`config.mk`:
```
export PLATFORM = ihp-sg13g2
export DESIGN_NAME = lsu_mem_ctrl
export DESIGN_NICKNAME = d
export VERILOG_FILES = /design/src/rtl/lsu_mem_ctrl.sv
export SDC_FILE = /design/constraint.sdc
export NUM_CORES = 1
export LEC_CHECK = 0
export BUFFER_PORTS_ARGS = -buffer_cell sg13g2_buf_2
export CAP_MARGIN = 20
export CORE_MARGIN = 20
export CORE_UTILIZATION = 46
export DETAILED_ROUTE_END_ITERATION = 10
export PLACE_DENSITY = 0.9
export REMOVE_ABC_BUFFERS = 1
export SLEW_MARGIN = 25
export SYNTH_ARGS = -nofsm -noshare
export SYNTH_HDL_FRONTEND = slang
export SYNTH_SLANG_ARGS = --single-unit
```
`constraint.sdc`:
```
create_clock -name clk -period 1.1 [get_ports clk]
set_input_delay 0.165 -clock clk [delete_from_list [all_inputs] [get_ports clk]]
set_output_delay 0.165 -clock clk [all_outputs]
set_load 0.005 [all_outputs]
```
`src/rtl/lsu_mem_ctrl.sv`:
```
// Load/store unit to single-port memory bus bridge: sizes, aligns and extends accesses.
// Optional trap on misaligned half/word accesses when LSU_MISALIGN_TRAP_EN is defined.
module lsu_mem_ctrl (
  input  logic        clk,
  input  logic        rst,
  input  logic        load,
  input  logic        store,
  input  logic [2:0]  funct3,
  input  logic [31:0] addr,
  input  logic [31:0] wdata,
  output logic        valid,
  output logic [31:0] rdata,
  output logic        busy,
  output logic        mem_req,
  output logic        mem_we,
  output logic [31:0] mem_addr,
  output logic [31:0] mem_wdata,
  output logic [3:0]  mem_wstrb,
  input  logic        mem_ack,
`ifdef LSU_MISALIGN_TRAP_EN
  output logic        misalign,
`endif
  input  logic [31:0] mem_rdata
);

  typedef enum logic [1:0] {
    IDLE = 2'd0,
    BUSY = 2'd1,
    DONE = 2'd2
  } state_t;

  state_t      state;
  state_t      next_state;
  logic [1:0]  req_off;
  logic [2:0]  req_f3;
  logic        trap;
  logic [31:0] st_wdata;
  logic [3:0]  st_wstrb;
  logic [7:0]  lane_byte;
  logic [15:0] lane_half;
  logic [31:0] ld_data;

  assign mem_req = (state == BUSY);
  assign busy    = (state != IDLE);
  assign valid   = (state == DONE);

  // Misaligned accesses are only detected when the trap feature is built in.
  always_comb begin
    trap = 1'b0;
`ifdef LSU_MISALIGN_TRAP_EN
    if (load) begin
      if (funct3 == 3'b001 || funct3 == 3'b101)
        trap = addr[0];
      else if (funct3 != 3'b000 && funct3 != 3'b100)
        trap = |addr[1:0];
    end else if (store) begin
      if (funct3 == 3'b001)
        trap = addr[0];
      else if (funct3 != 3'b000)
        trap = |addr[1:0];
    end
`endif
  end

  always_comb begin
    st_wdata = wdata;
    st_wstrb = 4'b1111;
    case (funct3)
      3'b000: begin
        st_wdata = {4{wdata[7:0]}};
        st_wstrb = 4'b0001 << addr[1:0];
      end
      3'b001: begin
        st_wdata = {2{wdata[15:0]}};
        st_wstrb = addr[1] ? 4'b1100 : 4'b0011;
      end
      default: ;
    endcase
  end

  always_comb begin
    lane_byte = mem_rdata[7:0];
    case (req_off)
      2'd1:    lane_byte = mem_rdata[15:8];
      2'd2:    lane_byte = mem_rdata[23:16];
      2'd3:    lane_byte = mem_rdata[31:24];
      default: lane_byte = mem_rdata[7:0];
    endcase
    lane_half = req_off[1] ? mem_rdata[31:16] : mem_rdata[15:0];
    case (req_f3)
      3'b000:  ld_data = {{24{lane_byte[7]}}, lane_byte};
      3'b001:  ld_data = {{16{lane_half[15]}}, lane_half};
      3'b100:  ld_data = {24'h000000, lane_byte};
      3'b101:  ld_data = {16'h0000, lane_half};
      default: ld_data = mem_rdata;
    endcase
  end

  always_ff @(posedge clk or negedge rst) begin
    if (!rst)
      state <= IDLE;
    else
      state <= next_state;
  end

  always_comb begin
    next_state = state;
    case (state)
      IDLE: begin
        if (load || store) begin
          if (trap)
            next_state = load ? DONE : IDLE;
          else
            next_state = BUSY;
        end
      end
      BUSY: begin
        if (mem_ack)
          next_state = mem_we ? IDLE : DONE;
      end
      DONE:    next_state = IDLE;
      default: next_state = IDLE;
    endcase
  end

  // Bus fields are captured once in IDLE so they stay frozen for the whole BUSY phase.
  always_ff @(posedge clk or negedge rst) begin
    if (!rst) begin
      req_off   <= 2'd0;
      req_f3    <= 3'd0;
      mem_we    <= 1'b0;
      mem_addr  <= 32'h0;
      mem_wdata <= 32'h0;
      mem_wstrb <= 4'h0;
      rdata     <= 32'h0;
    end else begin
      case (state)
        IDLE: begin
          if (load || store) begin
            req_off  <= addr[1:0];
            req_f3   <= funct3;
            mem_addr <= {addr[31:2], 2'b00};
            mem_we   <= !load;
            if (load) begin
              mem_wdata <= 32'h0;
              mem_wstrb <= 4'h0;
              if (trap)
                rdata <= 32'h0;
            end else begin
              mem_wdata <= st_wdata;
              mem_wstrb <= st_wstrb;
            end
          end
        end
        BUSY: begin
          if (mem_ack && !mem_we)
            rdata <= ld_data;
        end
        default: ;
      endcase
    end
  end

`ifdef LSU_MISALIGN_TRAP_EN
  always_ff @(posedge clk or negedge rst) begin
    if (!rst)
      misalign <= 1'b0;
    else
      misalign <= (state == IDLE) && (load || store) && trap;
  end
`endif

endmodule

```
### After elaboration in Yosys (flattened, before gate mapping)

Cells that the tools add are included.
W data, S select, Z words.

| word-level totals | value |
|---|---|
| bits in registers | 106 |
| bits of input ports | 104 |
| output and inout port bits | 104 |
| word-level logic and storage cells | 43 |

| cells by class | value |
|---|---|
| equal/unequal tests | 11 |
| shift-type cells | 1 |
| multiplexer cells | 12 |
| reductions and logical operators | 11 |

Operator list:

| kind | count |
|---|---|
| $pmux W32 S4 | 1 |
| $pmux W32 S2 | 1 |
| $mux W32 | 1 |
| $pmux W8 S3 | 1 |
| $mux W16 | 1 |
| $mux W4 | 2 |
| $pmux W4 S2 | 1 |
| $eq A2 B2 Y1 const B | 3 |
| $eq A3 B1 Y1 const B | 2 |
| $eq A3 B3 Y1 const B | 2 |
| $logic_not A3 Y1 | 2 |
| $mux W2 | 3 |
| $reduce_and A2 Y1 | 3 |
| $eq A2 B1 Y1 const B | 2 |
| $pmux W2 S2 | 1 |
| $shl A1 B2 Y4 const A | 1 |
| $logic_not A1 Y1 | 2 |
| $logic_not A2 Y1 | 1 |
| $ne A2 B1 Y1 const B | 1 |
| $ne A2 B2 Y1 const B | 1 |
| $reduce_bool A2 Y1 | 1 |
| $logic_and A1 B1 Y1 | 1 |
| $logic_or A1 B1 Y1 | 1 |

### Logic depth before layout (Yosys ltp)

Gate-level depths: netlist (run 1).

| logic depth | value |
|---|---|
| depth after elaboration | 3 |
| gate-level depth with buffers | 9 |
| depth with buffers taken out | 6 |

### Worst setup path after synthesis (run 1)

OpenSTA, ideal clock, no wires.

| path | value |
|---|---|
| path type | reg2reg |
| start point | reg req_off[0] |
| end point | reg rdata[6] |
| library setup time | 0.125 ns |
| arrival time | 0.887 ns |
| data required time | 0.975 ns |
| setup slack | 0.088 ns |
| cell stages (with the launch flop) | 7 |
| buffers on the path | 2 |
| clock period less this slack | 1.012 ns |
| path through | dfrbpq_1 -> nor2b_1 -> buf_4 -> buf_4 -> mux2_1 -> a221oi_1 -> o21ai_1 |

| on the way | value |
|---|---|
| word-level cells in the longest chain between the ends | 3 |
| elaborated cells between the ends (all ways) | 5 |
| those cells by class | eq/ne: 3; mux: 2 |

Ends and longest elaborated chain:

| element | RTL line | source |
|---|---|---|
| start, declared | 34 | `logic [1:0] req_off;` |
| start signal, assigned | 140 | `req_off <= addr[1:0];` |
| $eq A2 B2 Y1 or $eq A2 B1 Y1 (tied branches) | 83 | `case (req_off)` |
| $pmux W8 S3 * | 83 |  |
| $pmux W32 S4 * | 90 | `case (req_f3)` |
| end signal, assigned | 157 | `rdata <= ld_data;` |
| end, declared | 12 | `output logic [31:0] rdata,` |

Every way passes the cells marked *; elsewhere a longest branch is shown, timed or not.
A chain may end at the register's enable or synchronous reset.

### Worst setup path after layout (run 1)

| path | value |
|---|---|
| start point | reg state[0] |
| end point | reg mem_wdata[12] |

| on the way | value |
|---|---|
| word-level cells in the longest chain between the ends | 2 |

Ends and longest elaborated chain:

| element | RTL line | source |
|---|---|---|
| start, declared | 32 | `state_t state;` |
| start signal, assigned | 103 | `state <= next_state;` |
| $logic_not A2 Y1 | 137 | `case (state)` |
| $reduce_and A2 Y1 (no source line) | - |  |
| end signal, assigned | 150 | `mem_wdata <= st_wdata;` |
| end, declared | 17 | `output logic [31:0] mem_wdata,` |

Every way passes these cells.

==> impl_metrics.sql, run 1 <==
INSERT INTO impl_metrics (metric_group, metric, value, unit) VALUES
('setup_path', 'crit-reg2reg-launch', 'state[0]$_DFFE_PN0P_', ''),
('floorplan', 'io_pins', '208', ''),
('logic_synthesis', 'synth_top_cell_area_share', '56.25', '%'),
('logic_synthesis', 'synth_top_cells_by_area', 'dfrbpq_1, mux2_1, nand3_1', ''),
('global_routing', 'residual_overflow_from_global_routing', '0', ''),
('power', 'peakVddDrop', '12.33', 'mV'),
('timing', 'finalCritPeriodShare', '96.02', '%'),
('clocking', 'ctsLongestPathBuffers', '2', ''),
('logic_synthesis', 'ys.flop_type', 'dfrbpq_1', ''),
('timing', 'tightest_slew', '223.4', 'ps'),
('run', 'max_cap_violations', '0', ''),
('placement', 'dp_slack', '-27.02', 'ps'),
('final_layout', 'antenna_cells', '0', ''),
('final_layout', 'ff_latch_area', '0.005196', 'mm²'),
('setup_path', 'setup.worst_path.end_class', 'flop', ''),
('power', 'p_int', '0.01265', 'W'),
('setup_path', 'crit_start', 'state[0]$_DFFE_PN0P_', ''),
('global_routing', 'grt_first_pass_wirelength', '35950', 'µm'),
('clocking', 'tritoncts_clock_tree', 'built', ''),
('floorplan', 'die_area', '0.03300', 'mm²'),
('logic_synthesis', 'netlist_instances', '491', ''),
('routing', 'detail_route.wirelength', '24110', 'µm'),
('status', 'outcome', 'finished with violations', ''),
('timing', 'setup_ws', '43.80', 'ps'),
('logic_synthesis', 'mappedNetlistArea', '0.009232', 'mm²'),
('placement', 'placed_cells', '739', ''),
('floorplan', 'floorplan.die.height', '181.7', 'µm'),
('setup_path', 'worst_path_max_delay_cell', 'dfrbpq_1', ''),
('setup_path', 'reg2reg_depth', '7', ''),
('logic_synthesis', 'synthMostInstantiatedCell', 'dfrbpq_1', ''),
('clocking', 'clkLatencyLatePin', '290', 'ps'),
('setup_path', 'critPathArrivalTime', '1230', 'ps'),
('power', 'report.power.total', '0.01679', 'W'),
('clocking', 'ctsHoldBuffers', '0', ''),
('logic_synthesis', 'avgSynthCellArea', '18.80', 'µm²'),
('floorplan', 'num_tap_cells', '0', ''),
('logic_synthesis', 'yosysUniqueCellTypes', '29', ''),
('timing', 'drv_fanout', '1', ''),
('setup_path', 'cp_cell_sequence', 'nor2_1 > buf_1 > o21ai_1 > buf_4 > nor2_2 > buf_4 > a21o_1', ''),
('power', 'switching_share', '24.65', '%'),
('final_layout', 'post_route_cells_drive_above_1_share', '36.20', '%'),
('routing', 'detail_route.drc_violations', '0', ''),
('timing', 'slew_headroom', '91.09', '%'),
('timing', 'report.final.setup_viol', '0', ''),
('timing', 'achievable-frequency', '0.9468', 'GHz'),
('routing', 'vias', '4685', ''),
('power', 'power.share.clock', '19.5', '%'),
('setup_path', 'cp-endpoint', 'mem_wdata[12]$_DFFE_PN0P_', ''),
('setup_path', 'crit_path_kind', 'reg2reg', ''),
('final_layout', 'syn2layout_area_growth', '34.75', '%'),
('timing', 'worst_hold_slack', '33.28', 'ps'),
('power', 'p_sw', '0.004138', 'W'),
('setup_path', 'critical_path.max_fanout', '8', ''),
('timing', 'post-route-min-period', '1056', 'ps'),
('power', 'p_per_area', '1349', 'mW/mm²'),
('routing', 'via_per_inst', '6.100', ''),
('setup_path', 'ff2ff_setup_slack', '40', 'ps'),
('power', 'pwr-share-seq', '49.8', '%'),
('setup_path', 'worstPathRequired', '1270', 'ps'),
('setup_path', 'crit_path_frequent_cell', 'buf_4', ''),
('final_layout', 'n_fill_cell', '872', ''),
('clocking', 'clk_pin_slew', '30', 'ps'),
('status', 'violations', 'max-fanout violations', ''),
('setup_path', 'reg2reg_capture_point', 'mem_wdata[12]$_DFFE_PN0P_', ''),
('clocking', 'htreeDepth', '4', ''),
('floorplan', 'die_width', '181.7', 'µm'),
('global_routing', 'globalRouteTotalUtil', '9.590', '%'),
('logic_synthesis', 'yosysWarningCount', '1', ''),
('timing', 'unrepaired_setup_endpoints_after_global_routing', 'true', ''),
('clocking', 'cts_made_buffers', '17', ''),
('global_routing', 'antenna_violations_before_repair', '0', '');
-- how the worst min path moves through the flow --
stage / depth (start not counted) / slack [ps] / startpoint / endpoint
floorplan: 1 / 250 / mem_ack / state[0]$_DFFE_PN0P_
global placement: 2 / 270 / mem_wdata[28]$_DFFE_PN0P_ / mem_wdata[28]$_DFFE_PN0P_
detailed placement: 2 / 280 / mem_wstrb[2]$_DFFE_PN0P_ / mem_wstrb[2]$_DFFE_PN0P_
CTS: 2 / 20 / mem_ack / state[0]$_DFFE_PN0P_
global route: 2 / 20 / mem_ack / state[0]$_DFFE_PN0P_
finish: 2 / 30 / mem_ack / state[0]$_DFFE_PN0P_
-- cell usage in the layout (no fill, tap or decap) --
cell type | netlist | final
and2_1 | 9 | 9
nand3b_1 | 1 | 1
a221oi_1 | 7 | 7
buf_16 | 0 | 16
nor2_2 | 1 | 1
buf_2 | 13 | 225
nor2b_1 | 10 | 9
nor4_2 | 1 | 1
nand2b_1 | 10 | 10
nand3_1 | 51 | 51
dfrbpq_2 | 0 | 2
mux4_1 | 2 | 2
inv_2 | 2 | 2
buf_8 | 4 | 13
a21oi_2 | 1 | 4
buf_4 | 5 | 11
a21o_1 | 27 | 27
buf_1 | 19 | 46
tielo | 1 | 2
mux2_1 | 47 | 47
dfrbpq_1 | 106 | 104
or2_1 | 1 | 1
nor3_1 | 1 | 1
nand2_1 | 54 | 54
a21oi_1 | 38 | 35
inv_1 | 22 | 28
nor2_1 | 5 | 5
a22oi_1 | 16 | 16
nor2b_2 | 0 | 1
o21ai_1 | 35 | 35
inv_8 | 1 | 1
nand2b_2 | 1 | 1
-- final cells by class --
class / count / area share [%]
sequential: 106 / 41.77
clock buffer: 17 / 6.024
multi-input combinational: 318 / 27.95
inverter: 25 / 1.225
clock inverter: 6 / 0.2625
tie: 2 / 0.1167
timing repair buffer: 294 / 22.65
-- cell families (layout without fill, tap and decap cells) --
| logic type | Yosys count | count (layout) | synth area share [%] |
|---|---|---|---|
| simple gates | 145 | 145 | 13.35 |
| compound gates | 124 | 124 | 14.03 |
| flops | 106 | 106 | 56.25 |
| buf+inv | 66 | 342 | 6.231 |
| mux | 49 | 49 | 10.06 |
| other cells | 1 | 2 | 0.07862 |
-- per-layer routing --
| layer | global-route usage (%) | vias to the layer above | wire length (µm) |
|---|---|---|---|
| Metal5 | 0 | - | 8 |
| Metal3 | 16.70 | 193 | 11600 |
| Metal4 | 0.08109 | 2 | 982 |
| Metal1 | - | 2341 | - |
| Metal2 | 22.15 | 2149 | 11520 |
-- metrics by stage --
stage | setup TNS [ps] | area (µm²)
finish | 0 | 12440
global placement | 0 | 11510
CTS | 0 | 12310
detailed placement | -143.5 | 11510
floorplan | -79810 | 8816
global route | -541.3 | 12440
-- power by group through the flow --
stage	Clock, W	Combinational (W)	Sequential, W
after floorplan	0	0.00228	0.00831
after global placement	0	0.00478	0.00831
after detailed placement	0	0.00500	0.00836
after CTS	0.00332	0.00502	0.00835
after global routing	0.00346	0.00557	0.00849
final	0.00327	0.00515	0.00836
-- repair_timing --
item,in CTS,in global routing
setup buffers,0,6
setup endpoints to repair,19,70
pin swaps,1,2
resized for setup,7,18
-- registers in the layout, summed over array words and instances (netlist names) --
name	cells
mem_wdata	32
rdata	32
mem_addr	30
mem_wstrb	4
req_f3	3
req_off	2
state	2
mem_we	1
-- critical path: cells and delay by family, from the launching register on --
kind	cells	cell delay, ps
buf+inv	3	360
simple gates	2	190
compound gates	2	190
flops	1	200
Power figures use the tool's default switching activity.
==> run 2, diff against run 1 <==
Settings changed: CORE_UTILIZATION 46 to 50, PLACE_DENSITY 0.9 to 0.92.
Clock period 1.1 ns to 1.3 ns, I/O delays scaled along.
==> impl_metrics.sql, run 2 (synthesis gave the netlist of run 1 again) <==
INSERT INTO impl_metrics (metric_group, metric, value, unit) VALUES
('final_layout', 'ff_latch_area', '0.005193', 'mm²'),
('placement', 'port_buffers', '205', ''),
('timing', 'achievable-frequency', '0.7926', 'GHz'),
('setup_path', 'reg2reg_depth', '6', ''),
('floorplan', 'die_area', '0.03093', 'mm²'),
('global_routing', 'grt_first_pass_wirelength', '36330', 'µm'),
('routing', 'vias', '4714', ''),
('global_routing', 'antenna_violations_before_repair', '0', ''),
('setup_path', 'crit_path_kind', 'reg2reg', ''),
('routing', 'detail_route.wirelength', '24500', 'µm'),
('timing', 'drv_fanout', '1', ''),
('timing', 'slew_headroom', '83.39', '%'),
('final_layout', 'largestRegisters', 'mem_wdata (32), rdata (32), mem_addr (30)', ''),
('min_path', 'hp-class', 'in2reg', ''),
('setup_path', 'cp-start-kind', 'flop', ''),
('routing', 'detailedRoute.firstIterationViolations', '389', ''),
('timing', 'report.final.slew_viol_count', '0', ''),
('global_routing', 'residual_overflow_from_global_routing', '0', ''),
('timing', 'post-route-min-period', '1262', 'ps'),
('power', 'p_leak', '481.3', 'nW'),
('timing', 'worst_hold_slack', '30.87', 'ps'),
('global_routing', 'globalRouteTotalUtil', '10.46', '%'),
('floorplan', 'io_pins', '208', ''),
('floorplan', 'num_tap_cells', '0', ''),
('power', 'peakVddDrop', '10.02', 'mV'),
('routing', 'avgRoutedWirePerCell', '32.54', 'µm'),
('clocking', 'clk_pin_slew', '40', 'ps'),
('routing', 'detail_route.drc_violations', '0', ''),
('global_routing', 'largest_net_degree_at_the_start_of_global_routing', '17', ''),
('final_layout', 'mostFrequentLayoutCell', 'buf_2', ''),
('clocking', 'tritoncts_num_sinks', '106', ''),
('floorplan', 'floorplan.core_area', '0.01791', 'mm²'),
('clocking', 'clock_tree.root_cell', 'buf_4', ''),
('clocking', 'clkLatencyLatePin', '340', 'ps'),
('clocking', 'htreeDepth', '4', ''),
('timing', 'tightest_slew', '416.6', 'ps'),
('routing', 'firstDrtPassIters', '4', ''),
('run', 'max_cap_violations', '0', ''),
('setup_path', 'setup.worst_path.end_class', 'flop', ''),
('min_path', 'holdPathStages', '3', ''),
('final_layout', 'mostFrequentLayoutCells', 'buf_2, dfrbpq_1, nand2_1', ''),
('timing', 'finalClockSkew', '4.514', 'ps'),
('timing', 'unrepaired_setup_endpoints_after_global_routing', 'false', ''),
('final_layout', 'syn2layout_area_growth', '27.24', '%'),
('timing', 'hold_viol', '0', ''),
('final_layout', 'n_fill_cell', '820', ''),
('clocking', 'cts_made_buffers', '17', ''),
('timing', 'finalCritPeriodShare', '97.05', '%'),
('routing', 'via_per_inst', '6.260', ''),
('routing', 'final_antenna_net_count', '0', ''),
('setup_path', 'critical_path.max_fanout', '8', ''),
('floorplan', 'floorplan.die.height', '175.9', 'µm'),
('floorplan', 'start_util', '51.55', '%'),
('setup_path', 'reg2reg_capture_point', 'rdata[4]$_DFFE_PN0P_', ''),
('timing', 'report.final.setup_viol', '0', ''),
('clocking', 'post-cts-setup-buffers', '0', ''),
('clocking', 'tritoncts_clock_tree', 'built', ''),
('final_layout', 'antenna_cells', '0', ''),
('status', 'violations', 'max-fanout violations', ''),
('min_path', 'timing.hold.worst.start', 'mem_rdata[0]', ''),
('setup_path', 'ff2ff_setup_slack', '40', 'ps'),
('placement', 'dp_hpwl', '20190', 'µm'),
('setup_path', 'worstPathRequired', '1510', 'ps'),
('min_path', 'timing.hold.worst_endpoint', 'rdata[0]$_DFFE_PN0P_', ''),
('power', 'report.power.total', '0.01284', 'W'),
('power', 'p_per_area', '1093', 'mW/mm²'),
('status', 'outcome', 'finished with violations', ''),
('floorplan', 'placementRows', '35', ''),
('final_layout', 'finish.net_count', '853', ''),
('final_layout', 'multi_input_comb_area', '0.003460', 'mm²'),
('placement', 'routabilityCongestion', '0.6289', ''),
('final_layout', 'post_route_cells_drive_above_1_share', '33.33', '%'),
('setup_path', 'critPathArrivalTime', '1470', 'ps'),
('setup_path', 'crit-reg2reg-launch', 'req_off[0]$_DFFE_PN0P_', ''),
('clocking', 'ctsLongestPathBuffers', '2', ''),
('floorplan', 'die_width', '175.9', 'µm'),
('global_routing', 'grt_pass1_vias', '4949', '');
[run 2: cell count changes in the layout (fill, tap and decap cells not counted), sizes merged]
cell         before  now
buf             311  295
dlygate4sd3       0    1
[run 2: through the flow]
step	TNS (ps)	std cells	cell area (µm²)	setup slack [ps]	util, %
finish	0	753	11750	38.40	65.59
global route	0	753	11750	6.653	65.59
CTS	0	752	11720	21.66	65.46
detailed placement	0	729	11300	31.34	63.09
global placement	0	728	11290	156.8	63.05
floorplan	-59740	451	8816	-918.0	-
[run 2: report_power, final]
group	switching [W]	internal, W
Clock	0.000788	0.000943
Combinational	0.00194	0.00209
Sequential	0.000616	0.00646
[run 2: layer usage]
| metal | global-route usage [%] | part of all wire, % | wire, µm | up-vias |
|---|---|---|---|---|
| Metal4 | 0.1027 | 3.0 | 732 | 12 |
| Metal1 | - | - | - | 2308 |
| Metal3 | 18.25 | 49 | 12050 | 166 |
| Metal5 | 0 | 0.39 | 96 | - |
| Metal2 | 24.10 | 47 | 11620 | 2228 |
[run 2: worst max-delay path by stage]
stage,from,end,cells past startpoint
after floorplan,state[0]$_DFFE_PN0P_,mem_addr[10]$_DFFE_PN0P_,4
after global placement,req_off[0]$_DFFE_PN0P_,rdata[4]$_DFFE_PN0P_,6
after detailed placement,req_off[0]$_DFFE_PN0P_,rdata[4]$_DFFE_PN0P_,6
after CTS,req_off[0]$_DFFE_PN0P_,rdata[4]$_DFFE_PN0P_,6
after global routing,state[0]$_DFFE_PN0P_,mem_addr[12]$_DFFE_PN0P_,6
final,req_off[0]$_DFFE_PN0P_,rdata[4]$_DFFE_PN0P_,6
[run 2: worst max-delay path: stages, from the launching register on]
cell      delay, ps
dfrbpq_1        220
nor2b_2         150
buf_8           100
buf_1           150
mux2_1          190
a221oi_1        190
o21ai_1         130
[run 2: repair_timing]
action	in CTS	in global routing
setup endpoints to repair	0	17
endpoints found under the hold margin	0	1
gates resized for setup	0	3
hold buffers	0	1
[run 2: cell type report]
cell class / instances / share of cell area (%)
Tie cell: 2 / 0.1236
Multi-Input combinational cell: 318 / 29.46
Timing Repair Buffer: 279 / 21.30
Clock inverter: 6 / 0.2780
Sequential cell: 106 / 44.21
Inverter: 25 / 1.298
Clock buffer: 17 / 3.336
==> run 3, diff against run 2 <==
Settings changed: CAP_MARGIN 20 to unset, CORE_ASPECT_RATIO set to 1.1, CORE_UTILIZATION 50 to 40, PLACE_DENSITY 0.92 to 0.78.
==> impl_metrics.sql, run 3 (synthesis gave the netlist of run 1 again) <==
INSERT INTO impl_metrics (metric_group, metric, value, unit) VALUES
('status', 'outcome', 'finished with violations', ''),
('status', 'violations', 'max-fanout violations', ''),
('setup_path', 'critical_path.max_fanout', '6', ''),
('clocking', 'tritoncts_clock_tree', 'built', ''),
('floorplan', 'num_tap_cells', '0', ''),
('final_layout', 'post_route_cells_drive_above_1_share', '32.81', '%'),
('clocking', 'clock_tree.root_cell', 'buf_8', ''),
('power', 'p_leak', '730.5', 'nW'),
('routing', 'detailedRoute.firstIterationViolations', '207', ''),
('final_layout', 'syn2layout_area_growth', '31.80', '%'),
('routing', 'detail_route.drc_violations', '0', ''),
('run', 'max_cap_violations', '0', ''),
('global_routing', 'grt_first_pass_wirelength', '35560', 'µm'),
('setup_path', 'worstPathRequired', '1470', 'ps'),
('min_path', 'timing.hold.worst_endpoint', 'rdata[2]$_DFFE_PN0P_', ''),
('placement', 'placed_cells', '742', ''),
('routing', 'via_per_inst', '5.944', ''),
('clocking', 'ctsLongestPathBuffers', '2', ''),
('routing', 'firstDrtPassIters', '4', ''),
('power', 'switching_share', '24.58', '%'),
('floorplan', 'start_util', '41.23', '%'),
('timing', 'finalClockSkew', '4.566', 'ps'),
('global_routing', 'largest_net_degree_at_the_start_of_global_routing', '17', ''),
('final_layout', 'layoutNonFillerInstCount', '765', ''),
('setup_path', 'setup.worst_path.end_class', 'flop', ''),
('timing', 'slew_headroom', '83.53', '%'),
('power', 'p_per_area', '1137', 'mW/mm²'),
('floorplan', 'floorplan.core_area', '0.02239', 'mm²'),
('global_routing', 'grt_pass1_vias', '4757', ''),
('setup_path', 'ff2ff_setup_slack', '140', 'ps'),
('power', 'p_sw', '0.003402', 'W'),
('timing', 'tightest_slew', '412.8', 'ps'),
('timing', 'finalSetupTns', '0', 'ps'),
('final_layout', 'largestRegisters', 'mem_wdata (32), rdata (32), mem_addr (30)', ''),
('setup_path', 'crit-reg2reg-launch', 'req_off[0]$_DFFE_PN0P_', ''),
('floorplan', 'die_area', '0.03685', 'mm²'),
('final_layout', 'final_core_utilization', '54.34', '%'),
('setup_path', 'crit_path_kind', 'reg2reg', ''),
('clocking', 'clkLatencyLatePin', '290', 'ps'),
('power', 'pwr-share-seq', '50.7', '%'),
('timing', 'finalCritPeriodShare', '88.89', '%'),
('timing', 'achievable-frequency', '0.8654', 'GHz'),
('final_layout', 'finish.net_count', '865', ''),
('placement', 'routabilityCongestion', '0.5951', ''),
('global_routing', 'antenna_violations_before_repair', '0', ''),
('final_layout', 'mostFrequentLayoutCells', 'buf_2, dfrbpq_1, buf_1', ''),
('final_layout', 'mostFrequentLayoutCell', 'buf_2', ''),
('clocking', 'htreeDepth', '4', ''),
('clocking', 'clk_pin_slew', '30', 'ps'),
('floorplan', 'floorplan.die.height', '199.3', 'µm'),
('power', 'p_int', '0.01043', 'W'),
('floorplan', 'placementRows', '41', ''),
('setup_path', 'reg2reg_depth', '5', ''),
('power', 'power.share.clock', '20.2', '%'),
('placement', 'dp_hpwl', '20170', 'µm'),
('placement', 'port_buffers', '205', ''),
('routing', 'avgRoutedWirePerCell', '31.60', 'µm'),
('power', 'peakVddDrop', '9.750', 'mV'),
('floorplan', 'die_width', '184.9', 'µm'),
('global_routing', 'globalRouteTotalUtil', '8.704', '%'),
('clocking', 'post-cts-setup-buffers', '0', ''),
('clocking', 'tritoncts_num_sinks', '106', ''),
('timing', 'post-route-min-period', '1156', 'ps'),
('timing', 'unrepaired_setup_endpoints_after_global_routing', 'false', ''),
('routing', 'vias', '4547', ''),
('routing', 'final_antenna_net_count', '0', ''),
('timing', 'drv_fanout', '1', ''),
('setup_path', 'reg2reg_capture_point', 'rdata[5]$_DFFE_PN0P_', ''),
('min_path', 'timing.hold.worst.start', 'mem_rdata[2]', ''),
('min_path', 'hp-class', 'in2reg', ''),
('timing', 'hold_viol', '0', ''),
('min_path', 'holdPathStages', '3', ''),
('setup_path', 'critPathArrivalTime', '1320', 'ps'),
('global_routing', 'residual_overflow_from_global_routing', '0', ''),
('power', 'report.power.total', '0.01384', 'W'),
('clocking', 'cts_made_buffers', '17', ''),
('timing', 'report.final.setup_viol', '0', ''),
('setup_path', 'cp-start-kind', 'flop', ''),
('floorplan', 'io_pins', '208', ''),
('power', 'gate_power_share', '29.1', '%'),
('timing', 'report.final.slew_viol_count', '0', ''),
('routing', 'detail_route.wirelength', '24170', 'µm'),
('final_layout', 'antenna_cells', '0', '');
[run 3: cell types whose count changed in the layout (fill, tap and decap cells not counted), moves of 2 or more]
cell    before  now
buf_2      222  220
buf_16       0   16
buf_4        1    5
buf_8       20    2
buf_1       52   65
[run 3: routing by layer]
layer	wire length [µm]	up-vias	track usage, %
Metal5	77	-	0.09609
Metal2	12340	2128	21.20
Metal3	11370	90	14.27
Metal4	387	2	0
Metal1	-	2327	-
[run 3: worst max-delay path by stage]
stage / from / cells after the start / to / slack, ps
floorplan: state[0]$_DFFE_PN0P_ / 4 / mem_addr[10]$_DFFE_PN0P_ / -920
global placement: funct3[2] / 6 / mem_wdata[14]$_DFFE_PN0P_ / 130
detailed placement: state[0]$_DFFE_PN0P_ / 8 / mem_wdata[6]$_DFFE_PN0P_ / 110
CTS: state[0]$_DFFE_PN0P_ / 8 / mem_wdata[6]$_DFFE_PN0P_ / 90
global route: state[0]$_DFFE_PN0P_ / 5 / mem_wdata[16]$_DFFE_PN0P_ / 30
finish: req_off[0]$_DFFE_PN0P_ / 5 / rdata[5]$_DFFE_PN0P_ / 140
[run 3: power groups by stage]
stage / combinational [W] / sequential [W] / clock [W]
after floorplan: 0.00193 / 0.00703 / 0
after global placement: 0.00394 / 0.00702 / 0
after detailed placement: 0.00407 / 0.00704 / 0
final: 0.00403 / 0.00701 / 0.00280
after CTS: 0.00407 / 0.00703 / 0.00284
after global routing: 0.00441 / 0.00713 / 0.00296
[run 3: through the flow]
| stage | worst slack (ps) | hold slack, ps | cell area (µm²) |
|---|---|---|---|
| 3_5_place_dp | 114.5 | 279.4 | 11380 |
| 4_1_cts | 91.58 | 44.89 | 12160 |
| 6_report | 144.4 | 65.79 | 12170 |
| 2_1_floorplan | -918.0 | 270.2 | 8816 |
| 3_3_place_gp | 132.9 | 274.5 | 11370 |
| 5_1_grt | 32.11 | 54.57 | 12170 |
[run 3: critical path: stages (launching register included)]
cell and delay, ps:
dfrbpq_1 170, nor2b_1 260, buf_1 190, mux2_1 180
a221oi_1 140, o21ai_1 100
[run 3: final cells by class]
cell class	instances	area [µm²]
Inverter	25	152.4
Clock inverter	6	32.66
Clock buffer	17	749.3
Tie cell	2	14.52
Fill cell	1211	10220
Multi-Input combinational cell	318	3462
Sequential cell	106	5193
Timing Repair Buffer	291	2564
[run 3: what timing repair did]
item | in CTS | in global routing
gates resized for setup | 0 | 1
endpoints found under the setup margin | 0 | 2
hold buffers | 0 | 0
hold endpoints to repair | 0 | 0
